Note: the PDK is modified. The flow below ran on IHP SG13G2 with a modified .lib file, in which the cells' delays, pin capacitances and power were randomly rescaled. The results are therefore not those of the original IHP SG13G2. The other PDK files (.lef, .gds, wire RC) are unchanged.

**src/rtl/id_ex_pipeline_reg.sv**
```systemverilog
// ID/EX pipeline register: captures decoded operands and control from ID,
// detects load-use hazards against its own contents and inserts bubbles.
module id_ex_pipeline_reg #(
  parameter int N_BITS_DATA  = 32,
  parameter int N_BITS_REG   = 5,
  parameter int N_BITS_PC    = 32,
  parameter int N_BITS_ALUOP = 4,
  parameter int N_BITS_CNT   = 16
) (
  input  logic                    i_clock,
  input  logic                    i_reset,
  input  logic                    i_valid_id,
  input  logic                    i_uses_rt_id,
  input  logic [N_BITS_REG-1:0]   i_rs_id,
  input  logic [N_BITS_REG-1:0]   i_rt_id,
  input  logic [N_BITS_REG-1:0]   i_rd_id,
  input  logic [N_BITS_DATA-1:0]  i_data_rs_id,
  input  logic [N_BITS_DATA-1:0]  i_data_rt_id,
  input  logic [N_BITS_DATA-1:0]  i_imm_id,
  input  logic [N_BITS_PC-1:0]    i_pc_id,
  input  logic                    i_regWrite_id,
  input  logic                    i_memRead_id,
  input  logic                    i_memWrite_id,
  input  logic                    i_memToReg_id,
  input  logic                    i_regDst_id,
  input  logic                    i_aluSrc_id,
  input  logic [N_BITS_ALUOP-1:0] i_aluOp_id,
  input  logic                    i_flush,
  input  logic                    i_halt,
  output logic [N_BITS_REG-1:0]   o_rs,
  output logic [N_BITS_REG-1:0]   o_rt,
  output logic [N_BITS_REG-1:0]   o_rd,
  output logic [N_BITS_DATA-1:0]  o_data_rs,
  output logic [N_BITS_DATA-1:0]  o_data_rt,
  output logic [N_BITS_DATA-1:0]  o_imm,
  output logic [N_BITS_PC-1:0]    o_pc,
  output logic                    o_regWrite,
  output logic                    o_memRead,
  output logic                    o_memWrite,
  output logic                    o_memToReg,
  output logic                    o_regDst,
  output logic                    o_aluSrc,
  output logic [N_BITS_ALUOP-1:0] o_aluOp,
  output logic                    o_valid,
  output logic                    o_stall,
  output logic [N_BITS_CNT-1:0]   o_bubble_count
);

  localparam int CTRL_W = 6;
  localparam int CTRL_MEM_READ = 4;
  localparam logic [N_BITS_CNT-1:0] CNT_MAX = '1;
  localparam logic [N_BITS_CNT-1:0] CNT_ONE = N_BITS_CNT'(1);

  logic [N_BITS_REG-1:0]   rs_reg, rt_reg, rd_reg;
  logic [N_BITS_DATA-1:0]  data_rs_reg, data_rt_reg, imm_reg;
  logic [N_BITS_PC-1:0]    pc_reg;
  logic [CTRL_W-1:0]       ctrl_reg;
  logic [CTRL_W-1:0]       ctrl_id;
  logic [N_BITS_ALUOP-1:0] alu_op_reg;
  logic                    valid_reg;
  logic [N_BITS_CNT-1:0]   cnt_reg, cnt_next;
  logic                    hazard;

  // Control bit order: regWrite, memRead, memWrite, memToReg, regDst, aluSrc
  assign ctrl_id = {i_regWrite_id, i_memRead_id, i_memWrite_id,
                    i_memToReg_id, i_regDst_id, i_aluSrc_id};

  // A load to $0 never produces a value worth waiting for
  assign hazard = valid_reg & ctrl_reg[CTRL_MEM_READ] & (rt_reg != '0) & i_valid_id &
                  ((rt_reg == i_rs_id) | (i_uses_rt_id & (rt_reg == i_rt_id)));

  always_comb begin
    cnt_next = cnt_reg;
    if (hazard && !i_flush && (cnt_reg != CNT_MAX))
      cnt_next = cnt_reg + CNT_ONE;
  end

  always_ff @(posedge i_clock or posedge i_reset) begin
    if (i_reset) begin
      rs_reg      <= '0;
      rt_reg      <= '0;
      rd_reg      <= '0;
      data_rs_reg <= '0;
      data_rt_reg <= '0;
      imm_reg     <= '0;
      pc_reg      <= '0;
      ctrl_reg    <= '0;
      alu_op_reg  <= '0;
      valid_reg   <= 1'b0;
      cnt_reg     <= '0;
    end else if (!i_halt) begin
      cnt_reg <= cnt_next;
      if (i_flush || hazard) begin
        // Bubble: zeroed indices keep the forwarding unit from matching it
        rs_reg      <= '0;
        rt_reg      <= '0;
        rd_reg      <= '0;
        data_rs_reg <= '0;
        data_rt_reg <= '0;
        imm_reg     <= '0;
        pc_reg      <= '0;
        ctrl_reg    <= '0;
        alu_op_reg  <= '0;
        valid_reg   <= 1'b0;
      end else begin
        rs_reg      <= i_rs_id;
        rt_reg      <= i_rt_id;
        rd_reg      <= i_rd_id;
        data_rs_reg <= i_data_rs_id;
        data_rt_reg <= i_data_rt_id;
        imm_reg     <= i_imm_id;
        pc_reg      <= i_pc_id;
        ctrl_reg    <= ctrl_id;
        alu_op_reg  <= i_aluOp_id;
        valid_reg   <= i_valid_id;
      end
    end
  end

  assign o_rs           = rs_reg;
  assign o_rt           = rt_reg;
  assign o_rd           = rd_reg;
  assign o_data_rs      = data_rs_reg;
  assign o_data_rt      = data_rt_reg;
  assign o_imm          = imm_reg;
  assign o_pc           = pc_reg;
  assign o_regWrite     = ctrl_reg[5];
  assign o_memRead      = ctrl_reg[4];
  assign o_memWrite     = ctrl_reg[3];
  assign o_memToReg     = ctrl_reg[2];
  assign o_regDst       = ctrl_reg[1];
  assign o_aluSrc       = ctrl_reg[0];
  assign o_aluOp        = alu_op_reg;
  assign o_valid        = valid_reg;
  assign o_stall        = hazard;
  assign o_bubble_count = cnt_reg;

endmodule

```
**config.mk**
```make
export PLATFORM = ihp-sg13g2
export DESIGN_NAME = id_ex_pipeline_reg
export DESIGN_NICKNAME = d
export VERILOG_FILES = /design/src/rtl/id_ex_pipeline_reg.sv
export SDC_FILE = /design/constraint.sdc
export NUM_CORES = 1
export LEC_CHECK = 0
export BUFFER_PORTS_ARGS = -buffer_cell sg13g2_buf_1
export CORE_UTILIZATION = 50
export DETAILED_ROUTE_END_ITERATION = 12
export HOLD_SLACK_MARGIN = 0.06
export LIB_FILES = /design/modified/sg13g2_stdcell_typ_1p20V_25C.lib
export PLACE_DENSITY_LB_ADDON = 0.12
export SYNTH_ARGS = -nofsm -noshare
export SYNTH_HDL_FRONTEND = slang
export SYNTH_SLANG_ARGS = --single-unit
```
**constraint.sdc**
```tcl
create_clock -name i_clock -period 8.8 [get_ports i_clock]
set_clock_uncertainty 0.15 [all_clocks]
set_input_delay 1.32 -clock i_clock [delete_from_list [all_inputs] [get_ports i_clock]]
set_output_delay 1.32 -clock i_clock [all_outputs]
set_load 0.005 [all_outputs]
```
**ihp-sg13g2_excerpts/config.mk**
```make
# From ihp-sg13g2/config.mk (excerpt)
# A value set with ?= is a default, which the design's own settings replace.
export DONT_USE_CELLS += \
sg13g2_lgcp_1 \
sg13g2_sighold \
sg13g2_slgcp_1 \
sg13g2_dfrbp_2
export IO_PLACER_V ?= Metal2
export IO_PLACER_H ?= Metal3
export MIN_ROUTING_LAYER    ?= Metal2
export MAX_ROUTING_LAYER    ?= Metal5
```
**ihp-sg13g2_excerpts/tech.lef**
```lef
# From ihp-sg13g2/lef/sg13g2_tech.lef (excerpt)
LAYER Metal1
  TYPE ROUTING ;
  DIRECTION HORIZONTAL ;
  PITCH 0.42 ;
  WIDTH 0.16 ;
END Metal1
LAYER Metal2
  TYPE ROUTING ;
  DIRECTION VERTICAL ;
  PITCH 0.48 ;
  WIDTH 0.20 ;
END Metal2
LAYER Metal3
  TYPE ROUTING ;
  DIRECTION HORIZONTAL ;
  PITCH 0.42 ;
  WIDTH 0.20 ;
END Metal3
LAYER Metal4
  TYPE ROUTING ;
  DIRECTION VERTICAL ;
  PITCH 0.48 ;
  WIDTH 0.20 ;
END Metal4
LAYER Metal5
  TYPE ROUTING ;
  DIRECTION HORIZONTAL ;
  PITCH 0.42 ;
  WIDTH 0.20 ;
END Metal5
# From ihp-sg13g2/lef/sg13g2_stdcell.lef (excerpt)
SITE CoreSite
  CLASS CORE ;
  SIZE 0.48 BY 3.78 ;
END CoreSite
```
**ihp-sg13g2_excerpts/setRC.tcl**
```tcl
# From ihp-sg13g2/setRC.tcl (excerpt)
# kohm/um and pF/um, for estimates until the routed wires are extracted.
set_layer_rc -layer Metal2 -resistance 2.53519E-03 -capacitance 1.69121E-04
set_layer_rc -layer Metal3 -resistance 1.54329E-03 -capacitance 1.82832E-04
set_layer_rc -layer Metal4 -resistance 6.31424E-04 -capacitance 1.66454E-04
set_layer_rc -layer Metal5 -resistance 6.84051E-04 -capacitance 8.57431E-05
set_wire_rc -signal -resistance 2.07259E-03 -capacitance 1.73072E-04
set_wire_rc -clock -resistance 2.48603E-03 -capacitance 1.44812E-04
```
**ihp-sg13g2_excerpts/modified/cells.lib**
```liberty
/* modified .lib (not the original values) */
/* An excerpt, not the whole library; the values are the modified ones that the flow read. It holds,
   for a selection of cell families, the type with the most instances after synthesis. It also
   covers part of the worst setup path after synthesis. Some of that path's arcs have their delay
   table, with only the index points near the path's slews and loads. Where several tables fit an
   arc's edges, the slowest sets its delay; tables that set no delay on this path are left out. The
   other tables are samples, cut to their first index points. Other cells, attributes and tables are
   omitted. */
/* /design/modified/sg13g2_stdcell_typ_1p20V_25C.lib (modified) */
library (sg13g2_stdcell_typ_1p20V_25C) {
  delay_model : table_lookup;
  capacitive_load_unit (1,pf);
  leakage_power_unit : "1pW";
  time_unit : "1ns";
  voltage_unit : "1V";
  input_threshold_pct_fall : 50;
  input_threshold_pct_rise : 50;
  nom_voltage : 1.2;
  output_threshold_pct_fall : 50;
  output_threshold_pct_rise : 50;
  slew_lower_threshold_pct_fall : 20;
  slew_lower_threshold_pct_rise : 20;
  slew_upper_threshold_pct_fall : 80;
  slew_upper_threshold_pct_rise : 80;
  power_lut_template (POWER_7x7ds1) {
    variable_1 : input_transition_time;
    variable_2 : total_output_net_capacitance;
  }
  lu_table_template (TIMING_DELAY_7x7ds1) {
    variable_1 : input_net_transition;
    variable_2 : total_output_net_capacitance;
  }
  power_lut_template (passive_POWER_7x1ds1) {
    variable_1 : input_transition_time;
  }
  cell (sg13g2_a21o_1) {
    area : 12.7008;
    cell_leakage_power : 104.475;
    pin (X) {
      direction : "output";
      function : "((A1*A2)+B1)";
      max_capacitance : 0.3;
    }
    pin (A1) {
      direction : "input";
      capacitance : 0.00320674;
      rise_capacitance : 0.00319778;
      fall_capacitance : 0.00321572;
    }
    pin (A2) {
      direction : "input";
      capacitance : 0.00331266;
      rise_capacitance : 0.00336464;
      fall_capacitance : 0.00326067;
    }
    pin (B1) {
      direction : "input";
      capacitance : 0.00310532;
      rise_capacitance : 0.00318123;
      fall_capacitance : 0.00302943;
    }
  }
  cell (sg13g2_a22oi_1) {
    area : 10.8486;
    pin (Y) {
      direction : "output";
      function : "!((A1*A2)+(B1*B2))";
      max_capacitance : 0.3;
      timing () {
        related_pin : "B1";
        timing_sense : negative_unate;
        timing_type : combinational;
        when : "(A1 * !A2)";
        cell_fall (TIMING_DELAY_7x7ds1) {
          index_1 ("0.0186, 0.0966, 0.174");
          index_2 ("0.001, 0.0234");
          values ( \
            "0.0318245, 0.107344", \
            "0.0527099, 0.137518", \
            "0.0654072, 0.163098" \
          );
        }
      }
    }
    pin (A1) {
      direction : "input";
      capacitance : 0.00366226;
      rise_capacitance : 0.00363507;
      fall_capacitance : 0.00368945;
    }
    pin (A2) {
      direction : "input";
      capacitance : 0.00365291;
      rise_capacitance : 0.00371353;
      fall_capacitance : 0.00359231;
    }
    pin (B1) {
      direction : "input";
      capacitance : 0.00358469;
      rise_capacitance : 0.00374656;
      fall_capacitance : 0.00342283;
    }
    pin (B2) {
      direction : "input";
      capacitance : 0.00355816;
      rise_capacitance : 0.00363297;
      fall_capacitance : 0.00348336;
    }
  }
  cell (sg13g2_and3_1) {
    area : 12.7008;
    cell_leakage_power : 115.863;
    pin (X) {
      direction : "output";
      function : "(A*B*C)";
      max_capacitance : 0.3;
      timing () {
        related_pin : "A";
        timing_sense : positive_unate;
        timing_type : combinational;
        cell_rise (TIMING_DELAY_7x7ds1) {
          index_1 ("0.0186, 0.0966, 0.174");
          index_2 ("0.001, 0.0234, 0.039");
          values ( \
            "0.0638293, 0.117511, 0.148724", \
            "0.086407, 0.140451, 0.171869", \
            "0.102843, 0.157976, 0.18941" \
          );
        }
      }
    }
    pin (A) {
      direction : "input";
      capacitance : 0.00263715;
      rise_capacitance : 0.00262974;
      fall_capacitance : 0.00264454;
    }
    pin (B) {
      direction : "input";
      capacitance : 0.00261499;
      rise_capacitance : 0.00265879;
      fall_capacitance : 0.00257118;
    }
    pin (C) {
      direction : "input";
      capacitance : 0.00262338;
      rise_capacitance : 0.00267967;
      fall_capacitance : 0.00256708;
    }
  }
  cell (sg13g2_buf_1) {
    area : 7.2576;
    cell_leakage_power : 51.849;
    pin (X) {
      direction : "output";
      function : "A";
      max_capacitance : 0.3;
    }
    pin (A) {
      direction : "input";
      capacitance : 0.00219549;
      rise_capacitance : 0.00222395;
      fall_capacitance : 0.00216703;
    }
  }
  cell (sg13g2_buf_4) {
    area : 14.5152;
    pin (X) {
      direction : "output";
      function : "A";
      max_capacitance : 1.2;
      timing () {
        related_pin : "A";
        timing_sense : positive_unate;
        timing_type : combinational;
        cell_fall (TIMING_DELAY_7x7ds1) {
          index_1 ("0.0186, 0.0966");
          index_2 ("0.001, 0.0936");
          values ( \
            "0.0468334, 0.0949845", \
            "0.0748838, 0.123791" \
          );
        }
      }
    }
    pin (A) {
      direction : "input";
      capacitance : 0.00359109;
      rise_capacitance : 0.00374342;
      fall_capacitance : 0.00343876;
    }
  }
  cell (sg13g2_dfrbpq_1) {
    area : 48.9888;
    cell_leakage_power : 188.891;
    pin (Q) {
      direction : "output";
      function : "IQ";
      max_capacitance : 0.3;
      timing () {
        related_pin : "CLK";
        timing_sense : non_unate;
        timing_type : rising_edge;
        cell_rise (TIMING_DELAY_7x7ds1) {
          index_1 ("0.0186, 0.0966, 0.174");
          index_2 ("0.001, 0.0234, 0.039");
          values ( \
            "0.123486, 0.175029, 0.209249", \
            "0.153168, 0.205165, 0.239476", \
            "0.173446, 0.225348, 0.25965" \
          );
        }
      }
    }
    pin (CLK) {
      direction : "input";
      capacitance : 0.00249271;
      rise_capacitance : 0.00267242;
      fall_capacitance : 0.00228306;
      internal_power () {
        rise_power (passive_POWER_7x1ds1) {
          index_1 ("0.0186, 0.0966, 0.174");
          values ( \
            "0.00751182, 0.00724914, 0.00726709" \
          );
        }
      }
    }
    pin (D) {
      direction : "input";
      capacitance : 0.00127766;
      rise_capacitance : 0.00126858;
      fall_capacitance : 0.00128675;
    }
    pin (RESET_B) {
      direction : "input";
      capacitance : 0.00457799;
      rise_capacitance : 0.00458693;
      fall_capacitance : 0.00457054;
    }
    ff (IQ,IQN) {
      clear : "RESET_B'";
      clocked_on : "CLK";
      next_state : "D";
    }
  }
  cell (sg13g2_inv_1) {
    area : 5.4432;
    cell_leakage_power : 38.432;
    pin (Y) {
      direction : "output";
      function : "!(A)";
      max_capacitance : 0.3;
      timing () {
        related_pin : "A";
        timing_sense : negative_unate;
        timing_type : combinational;
        cell_rise (TIMING_DELAY_7x7ds1) {
          index_1 ("0.0186, 0.0966");
          index_2 ("0.001, 0.0234");
          values ( \
            "0.0211816, 0.0874438", \
            "0.0410284, 0.1312" \
          );
        }
      }
    }
    pin (A) {
      direction : "input";
      capacitance : 0.0025807;
      rise_capacitance : 0.00262728;
      fall_capacitance : 0.00253414;
    }
  }
  cell (sg13g2_mux2_1) {
    area : 18.144;
    cell_leakage_power : 199.535;
    pin (X) {
      direction : "output";
      function : "(!S*A0)+(S*A1)";
      max_capacitance : 0.3;
      timing () {
        related_pin : "A0";
        timing_sense : positive_unate;
        timing_type : combinational;
        cell_rise (TIMING_DELAY_7x7ds1) {
          index_1 ("0.0186, 0.0966, 0.174");
          index_2 ("0.001, 0.0234, 0.039");
          values ( \
            "0.087094, 0.164946, 0.213881", \
            "0.126244, 0.204463, 0.253504", \
            "0.152886, 0.232089, 0.281288" \
          );
        }
      }
    }
    pin (A0) {
      direction : "input";
      capacitance : 0.00247469;
      rise_capacitance : 0.00251248;
      fall_capacitance : 0.00243689;
    }
    pin (A1) {
      direction : "input";
      capacitance : 0.0025673;
      rise_capacitance : 0.00260494;
      fall_capacitance : 0.00252966;
    }
    pin (S) {
      direction : "input";
      capacitance : 0.00449478;
      rise_capacitance : 0.00453597;
      fall_capacitance : 0.00445359;
    }
  }
  cell (sg13g2_nand2_1) {
    area : 7.2576;
    cell_leakage_power : 44.6851;
    pin (Y) {
      direction : "output";
      function : "!(A*B)";
      max_capacitance : 0.3;
      timing () {
        related_pin : "A";
        timing_sense : negative_unate;
        timing_type : combinational;
        cell_rise (TIMING_DELAY_7x7ds1) {
          index_1 ("0.0186, 0.0966");
          index_2 ("0.001, 0.0234");
          values ( \
            "0.0174929, 0.0668824", \
            "0.0336533, 0.099725" \
          );
        }
      }
      internal_power () {
        related_pin : "B";
        rise_power (POWER_7x7ds1) {
          index_1 ("0.0186, 0.0966");
          index_2 ("0.001, 0.0234, 0.039");
          values ( \
            "0.00128516, 0.00138236, 0.0013661", \
            "0.00118465, 0.00129268, 0.0012961" \
          );
        }
      }
    }
    pin (A) {
      direction : "input";
      capacitance : 0.00354969;
      rise_capacitance : 0.003601;
      fall_capacitance : 0.00349839;
    }
    pin (B) {
      direction : "input";
      capacitance : 0.00366309;
      rise_capacitance : 0.00380812;
      fall_capacitance : 0.00351805;
    }
  }
  cell (sg13g2_nor2_1) {
    area : 7.2576;
    pin (Y) {
      direction : "output";
      function : "!(A+B)";
      max_capacitance : 0.3;
      timing () {
        related_pin : "A";
        timing_sense : negative_unate;
        timing_type : combinational;
        cell_rise (TIMING_DELAY_7x7ds1) {
          index_1 ("0.0186, 0.0966, 0.174");
          index_2 ("0.001, 0.0234");
          values ( \
            "0.039431, 0.162542", \
            "0.061674, 0.191798", \
            "0.0737599, 0.217324" \
          );
        }
      }
    }
    pin (A) {
      direction : "input";
      capacitance : 0.00307109;
      rise_capacitance : 0.0030423;
      fall_capacitance : 0.00309987;
    }
    pin (B) {
      direction : "input";
      capacitance : 0.00294825;
      rise_capacitance : 0.0030227;
      fall_capacitance : 0.00287379;
    }
  }
  cell (sg13g2_nor4_1) {
    area : 10.8864;
    cell_leakage_power : 75.819;
    pin (Y) {
      direction : "output";
      function : "!(A+B+C+D)";
      max_capacitance : 0.3;
      timing () {
        related_pin : "A";
        timing_sense : negative_unate;
        timing_type : combinational;
        cell_rise (TIMING_DELAY_7x7ds1) {
          index_1 ("0.0186, 0.0966, 0.174");
          index_2 ("0.001, 0.0234");
          values ( \
            "0.108918, 0.359646", \
            "0.132691, 0.384153", \
            "0.148531, 0.402303" \
          );
        }
      }
    }
    pin (A) {
      direction : "input";
      capacitance : 0.00301662;
      rise_capacitance : 0.00298192;
      fall_capacitance : 0.0030513;
    }
    pin (B) {
      direction : "input";
      capacitance : 0.00303303;
      rise_capacitance : 0.00302381;
      fall_capacitance : 0.00304224;
    }
    pin (C) {
      direction : "input";
      capacitance : 0.00300205;
      rise_capacitance : 0.00301603;
      fall_capacitance : 0.00298806;
    }
    pin (D) {
      direction : "input";
      capacitance : 0.00286092;
      rise_capacitance : 0.0029537;
      fall_capacitance : 0.00276814;
    }
  }
  cell (sg13g2_o21ai_1) {
    area : 9.072;
    cell_leakage_power : 55.7216;
    pin (Y) {
      direction : "output";
      function : "!((A1+A2)*B1)";
      max_capacitance : 0.3;
      timing () {
        related_pin : "A1";
        timing_sense : negative_unate;
        timing_type : combinational;
        cell_rise (TIMING_DELAY_7x7ds1) {
          index_1 ("0.0186, 0.0966, 0.174");
          index_2 ("0.001, 0.0234");
          values ( \
            "0.0715204, 0.239281", \
            "0.102023, 0.273954", \
            "0.121856, 0.303629" \
          );
        }
      }
      internal_power () {
        related_pin : "B1";
        rise_power (POWER_7x7ds1) {
          index_1 ("0.0186, 0.0966");
          index_2 ("0.001, 0.0234, 0.039");
          values ( \
            "0.00191602, 0.00249704, 0.00248842", \
            "0.0017425, 0.00223001, 0.0022741" \
          );
        }
      }
    }
    pin (A1) {
      direction : "input";
      capacitance : 0.00279839;
      rise_capacitance : 0.00287527;
      fall_capacitance : 0.0027215;
    }
    pin (A2) {
      direction : "input";
      capacitance : 0.0027727;
      rise_capacitance : 0.00292786;
      fall_capacitance : 0.00261754;
    }
    pin (B1) {
      direction : "input";
      capacitance : 0.00266399;
      rise_capacitance : 0.00273868;
      fall_capacitance : 0.0025893;
    }
  }
  cell (sg13g2_or2_1) {
    area : 9.072;
    cell_leakage_power : 56.2985;
    pin (X) {
      direction : "output";
      function : "(A+B)";
      max_capacitance : 0.3;
      timing () {
        related_pin : "A";
        timing_sense : positive_unate;
        timing_type : combinational;
        cell_rise (TIMING_DELAY_7x7ds1) {
          index_1 ("0.0186, 0.0966, 0.174");
          index_2 ("0.001, 0.0234, 0.039");
          values ( \
            "0.0580577, 0.126011, 0.170747", \
            "0.0963363, 0.164829, 0.209619", \
            "0.121022, 0.19041, 0.235158" \
          );
        }
      }
    }
    pin (A) {
      direction : "input";
      capacitance : 0.00303656;
      rise_capacitance : 0.00302494;
      fall_capacitance : 0.00304817;
    }
    pin (B) {
      direction : "input";
      capacitance : 0.00282546;
      rise_capacitance : 0.00288922;
      fall_capacitance : 0.00276168;
    }
  }
  cell (sg13g2_xor2_1) {
    area : 14.5152;
    cell_leakage_power : 73.9268;
    pin (X) {
      direction : "output";
      function : "(A^B)";
      max_capacitance : 0.3;
      timing () {
        related_pin : "A";
        timing_sense : positive_unate;
        timing_type : combinational;
        when : "!B";
        cell_fall (TIMING_DELAY_7x7ds1) {
          index_1 ("0.0186, 0.0966, 0.174");
          index_2 ("0.001, 0.0234, 0.039");
          values ( \
            "0.0920397, 0.156649, 0.193834", \
            "0.122411, 0.188085, 0.225455", \
            "0.142824, 0.210318, 0.247945" \
          );
        }
      }
    }
    pin (A) {
      direction : "input";
      capacitance : 0.00620489;
      rise_capacitance : 0.00627874;
      fall_capacitance : 0.00613103;
    }
    pin (B) {
      direction : "input";
      capacitance : 0.00554646;
      rise_capacitance : 0.00563411;
      fall_capacitance : 0.00545881;
    }
  }
}
```
# results with the modified .lib
-- The excerpt's cells in the synthesized netlist
- cells by type (library cell ; number ; area of all instances (um^2)):
    dfrbpq_1 ; 170 ; 8328.1
    nand2_1 ; 158 ; 1146.7
    inv_1 ; 158 ; 860.0
    o21ai_1 ; 156 ; 1415.2
    buf_1 ; 20 ; 145.2
    xor2_1 ; 19 ; 275.8
    nor4_1 ; 9 ; 98.0
    mux2_1 ; 3 ; 54.4
    buf_4 ; 3 ; 43.5
    a21o_1 ; 3 ; 38.1
    or2_1 ; 3 ; 27.2
    nor2_1 ; 3 ; 21.8
    and3_1 ; 2 ; 25.4
    a22oi_1 ; 1 ; 10.8
    types not in the excerpt (11) ; 43 ; 578.8
    all cells ; 751 ; 13069.1

-- Cell delays on the worst setup path before layout
Ideal clock, no wire load.
- kind: input to output
- input arrival: 1.3200 ns
- arcs (library cell ; arc ; edges ; slew at the input (ns) ; fanout ; output load (pF) ; cell delay (ns) ; output arrival (ns)):
    xor2_1 ; A -> X ; fall -> fall ; 0.0000 ; 1 ; 0.0030 ; 0.0907 ; 1.4107
    nor4_1 ; A -> Y ; fall -> rise ; 0.0529 ; 1 ; 0.0038 ; 0.1502 ; 1.5608
    a22oi_1 ; B1 -> Y ; rise -> fall ; 0.1199 ; 1 ; 0.0034 ; 0.0662 ; 1.6270
    buf_4 ; A -> X ; fall -> fall ; 0.0469 ; 8 ; 0.0273 ; 0.0708 ; 1.6978
    buf_4 ; A -> X ; fall -> fall ; 0.0272 ; 10 ; 0.0335 ; 0.0668 ; 1.7646
    nor2_1 ; A -> Y ; fall -> rise ; 0.0302 ; 1 ; 0.0050 ; 0.0649 ; 1.8295
- arrival: 1.8295 ns
- data required time: 7.3300 ns
- path slack: 5.5005 ns

# results with the modified .lib
==> results.json <==
{
  "cts_tree": "done",
  "num_antenna_cells": 0,
  "ioPinCount": 330,
  "tapCellCount": 0,
  "status": "finished, violations left",
  "antenna_left": 0,
  "drtPass1Iterations": 7,
  "synth_area_um2": 13070,
  "antenna_found_initial": 0,
  "grt_pass1_vias": 6493,
  "io_buffers": 329,
  "synth_area_leader_cell": "dfrbpq_1",
  "routedWlPerCell_um": 25.54,
  "synthToLayoutAreaGrowth_pct": 30.90,
  "crit_start": "i_rt_id[1]",
  "vias_per_cell": 5.228,
  "clock_path_buffers": 3,
  "wirelength_um": 30010,
  "root_buffer": "buf_8",
  "path_clk_slew_ns": 0.02,
  "fill_cells": 1277,
  "cp_max_fo": 3,
  "use_metal4": 0.001260,
  "ys_ff_latch": 170,
  "min_to": "o_data_rs[27]",
  "syn_inst": 751,
  "die_y_um": 196.7,
  "power.leakage_uw": 0.2853,
  "min_from": "o_data_rs[27]",
  "grt_pass1_wl_um": 44860,
  "maxSlewViolCount": 0,
  "violations": "max-fanout violations",
  "endpoint_kind": "output pin",
  "cts_sinks": 170,
  "avgSynthCellArea_um2": 17.40,
  "ir_drop_mv": 2.282,
  "numPlacedInstances": 1116,
  "period_minus_slack_ns": 3.471,
  "max-cap-violations": 0,
  "syn-num-nets": 910,
  "drv_fanout": 1,
  "grt.metal2_usage": 0.2453,
  "multi_input_area_um2": 3422,
  "cts_setup_buffers": 0,
  "dieArea_um2": 38680,
  "cp_slowest_cell": "nor4_1",
  "synth.top_cell.area_share": 0.6372,
  "cts_made_buffers": 49,
  "finalHoldViolations": 0,
  "drc": 0,
  "yosysSeqAreaShare": 0.6372,
  "critPathRequiredTime_ns": 7.33,
  "slew_headroom": 0.8995,
  "crit_chain": "buf_1 > xor2_1 > nor4_1 > a22oi_1 > nor2_1 > buf_1",
  "fin_cells": 1175,
  "ys.flop_type": "dfrbpq_1",
  "gr-max-usage-layer": "Metal2",
  "yosysMostFrequentCell": "dfrbpq_1",
  "design_area_um2": 17110,
  "hpwl_um": 24660,
  "grt_usage": 0.1020,
  "setup-violations-final": 0,
  "htreeDepth": 5,
  "drive_gt1_frac": 0.04511,
  "max_stage_delay_ns": 0.21,
  "routabilityCongestion": 0.6074,
  "grt_overflow_total": 0,
  "path_class": "in -> out",
  "grt_setup_unrepaired": "false",
  "post_dp_cell_area_um2": 15550,
  "drt_iter0_markers": 264,
  "ys_warn_count": 1,
  "yosys-top-cells-area": "dfrbpq_1 (64%), o21ai_1 (11%), nand2_1 (8.8%)",
  "synth_cell_types": 25,
  "r2r_end": "o_imm[28]",
  "yosys-top-cells-count": "dfrbpq_1 (170), inv_1 (158), nand2_1 (158), o21ai_1 (156), buf_1 (20)",
  "fin_nets": 1326,
  "clk_latency_ns": 0.26,
  "grt_max_degree": 17,
  "fmax_mhz": 288.1,
  "hold_depth": 2,
  "setup_tns_ns": 0,
  "critical_path_arrival_ns": 2.00,
  "regToRegSetupSlack_ns": 6.62,
  "startpoint_type": "primary input",
  "initial_utilization": 0.5104,
  "r2r-start": "o_rt[3]",
  "grtUsagemetal3": 0.1694,
  "cts.repair.resized": 0,
  "core.rowCount": 42,
  "fp.dieW_um": 196.7,
  "cp_common_cell": "buf_1",
  "coreArea_um2": 25600,
  "hold_path_class": "reg -> reg",
  "fin_crit_sh": 0.3944,
  "vias": 6143,
  "power_density_nw_per_um2": 91.64,
  "worst_pin_slew_ns": 0.2520,
  "postCtsHoldBufs": 0,
  "reg2reg_depth": 12,
  "regArea_um2": 8328
}
==> where the power goes <==
part,internal [µW],total (µW),switching [µW]
logic,41.1,108,66.8
clock network,454,685,231
registers,754,775,20.5
==> placed cells by master, fill, tap and decap left out, drive strengths merged <==
master,count
and3,2
xor2,19
a22oi,1
nor4,12
o21ai,156
or4,1
nand2b,2
nand2,158
inv,168
and2,2
or2,3
nor2,3
xnor2,3
nor3,6
mux2,3
dfrbpq,170
buf,454
nand3,5
a21o,3
nand4,4
==> layer usage <==
metal,part of all wire,wire length [µm]
Metal5,0,0
Metal4,0.029,861
Metal3,0.46,13870
Metal2,0.51,15280
==> cell families after synthesis <==
kind of cell              share of synthesized area
and+or+nand+nor                              0.1212
buffers and inverters                        0.1009
DFF                                          0.6372
AOI/OAI and AO/OA                            0.1120
xor gates and xnor gates                    0.02443
muxes                                      0.004165
==> per-stage QoR <==
| step | utilization | hold WS [ns] | worst slack [ns] | power (µW) |
|---|---|---|---|---|
| 6_report | 0.6682 | 0.07770 | 5.329 | 1568 |
| 5_1_grt | 0.6682 | 0.08674 | 5.287 | 1626 |
| 4_1_cts | 0.6682 | 0.08022 | 5.328 | 1578 |
| 3_5_place_dp | 0.6073 | 0.07572 | 5.328 | 887.4 |
| 3_3_place_gp | 0.6073 | 0.07202 | 5.358 | 885.4 |
| 2_1_floorplan | - | 0.06762 | 4.578 | 829.6 |
==> how the worst max path moves through the flow <==
stage | endpoint | slack [ns] | cells past startpoint
after detailed placement | o_stall | 5.33 | 6
after global placement | o_stall | 5.36 | 6
after global routing | o_stall | 5.29 | 6
after floorplan | ctrl_reg[0] | 4.58 | 1
final | o_stall | 5.33 | 6
after CTS | o_stall | 5.33 | 6
==> cell type report <==
| type | count | area share |
|---|---|---|
| clock buffer | 49 | 0.08792 |
| clock inverter | 10 | 0.003182 |
| inverter | 158 | 0.05027 |
| multi-input combinational | 383 | 0.2000 |
| sequential | 170 | 0.4868 |
| timing repair buffer | 405 | 0.1718 |
==> critical path, delay by kind of cell <==
family / cells / cell delay (ns)
AOI/OAI and AO/OA: 1 / 0.12
xor gates and xnor gates: 1 / 0.11
buffers and inverters: 2 / 0.13
and+or+nand+nor: 2 / 0.32
No activity file was read; power rests on OpenSTA's default activity.
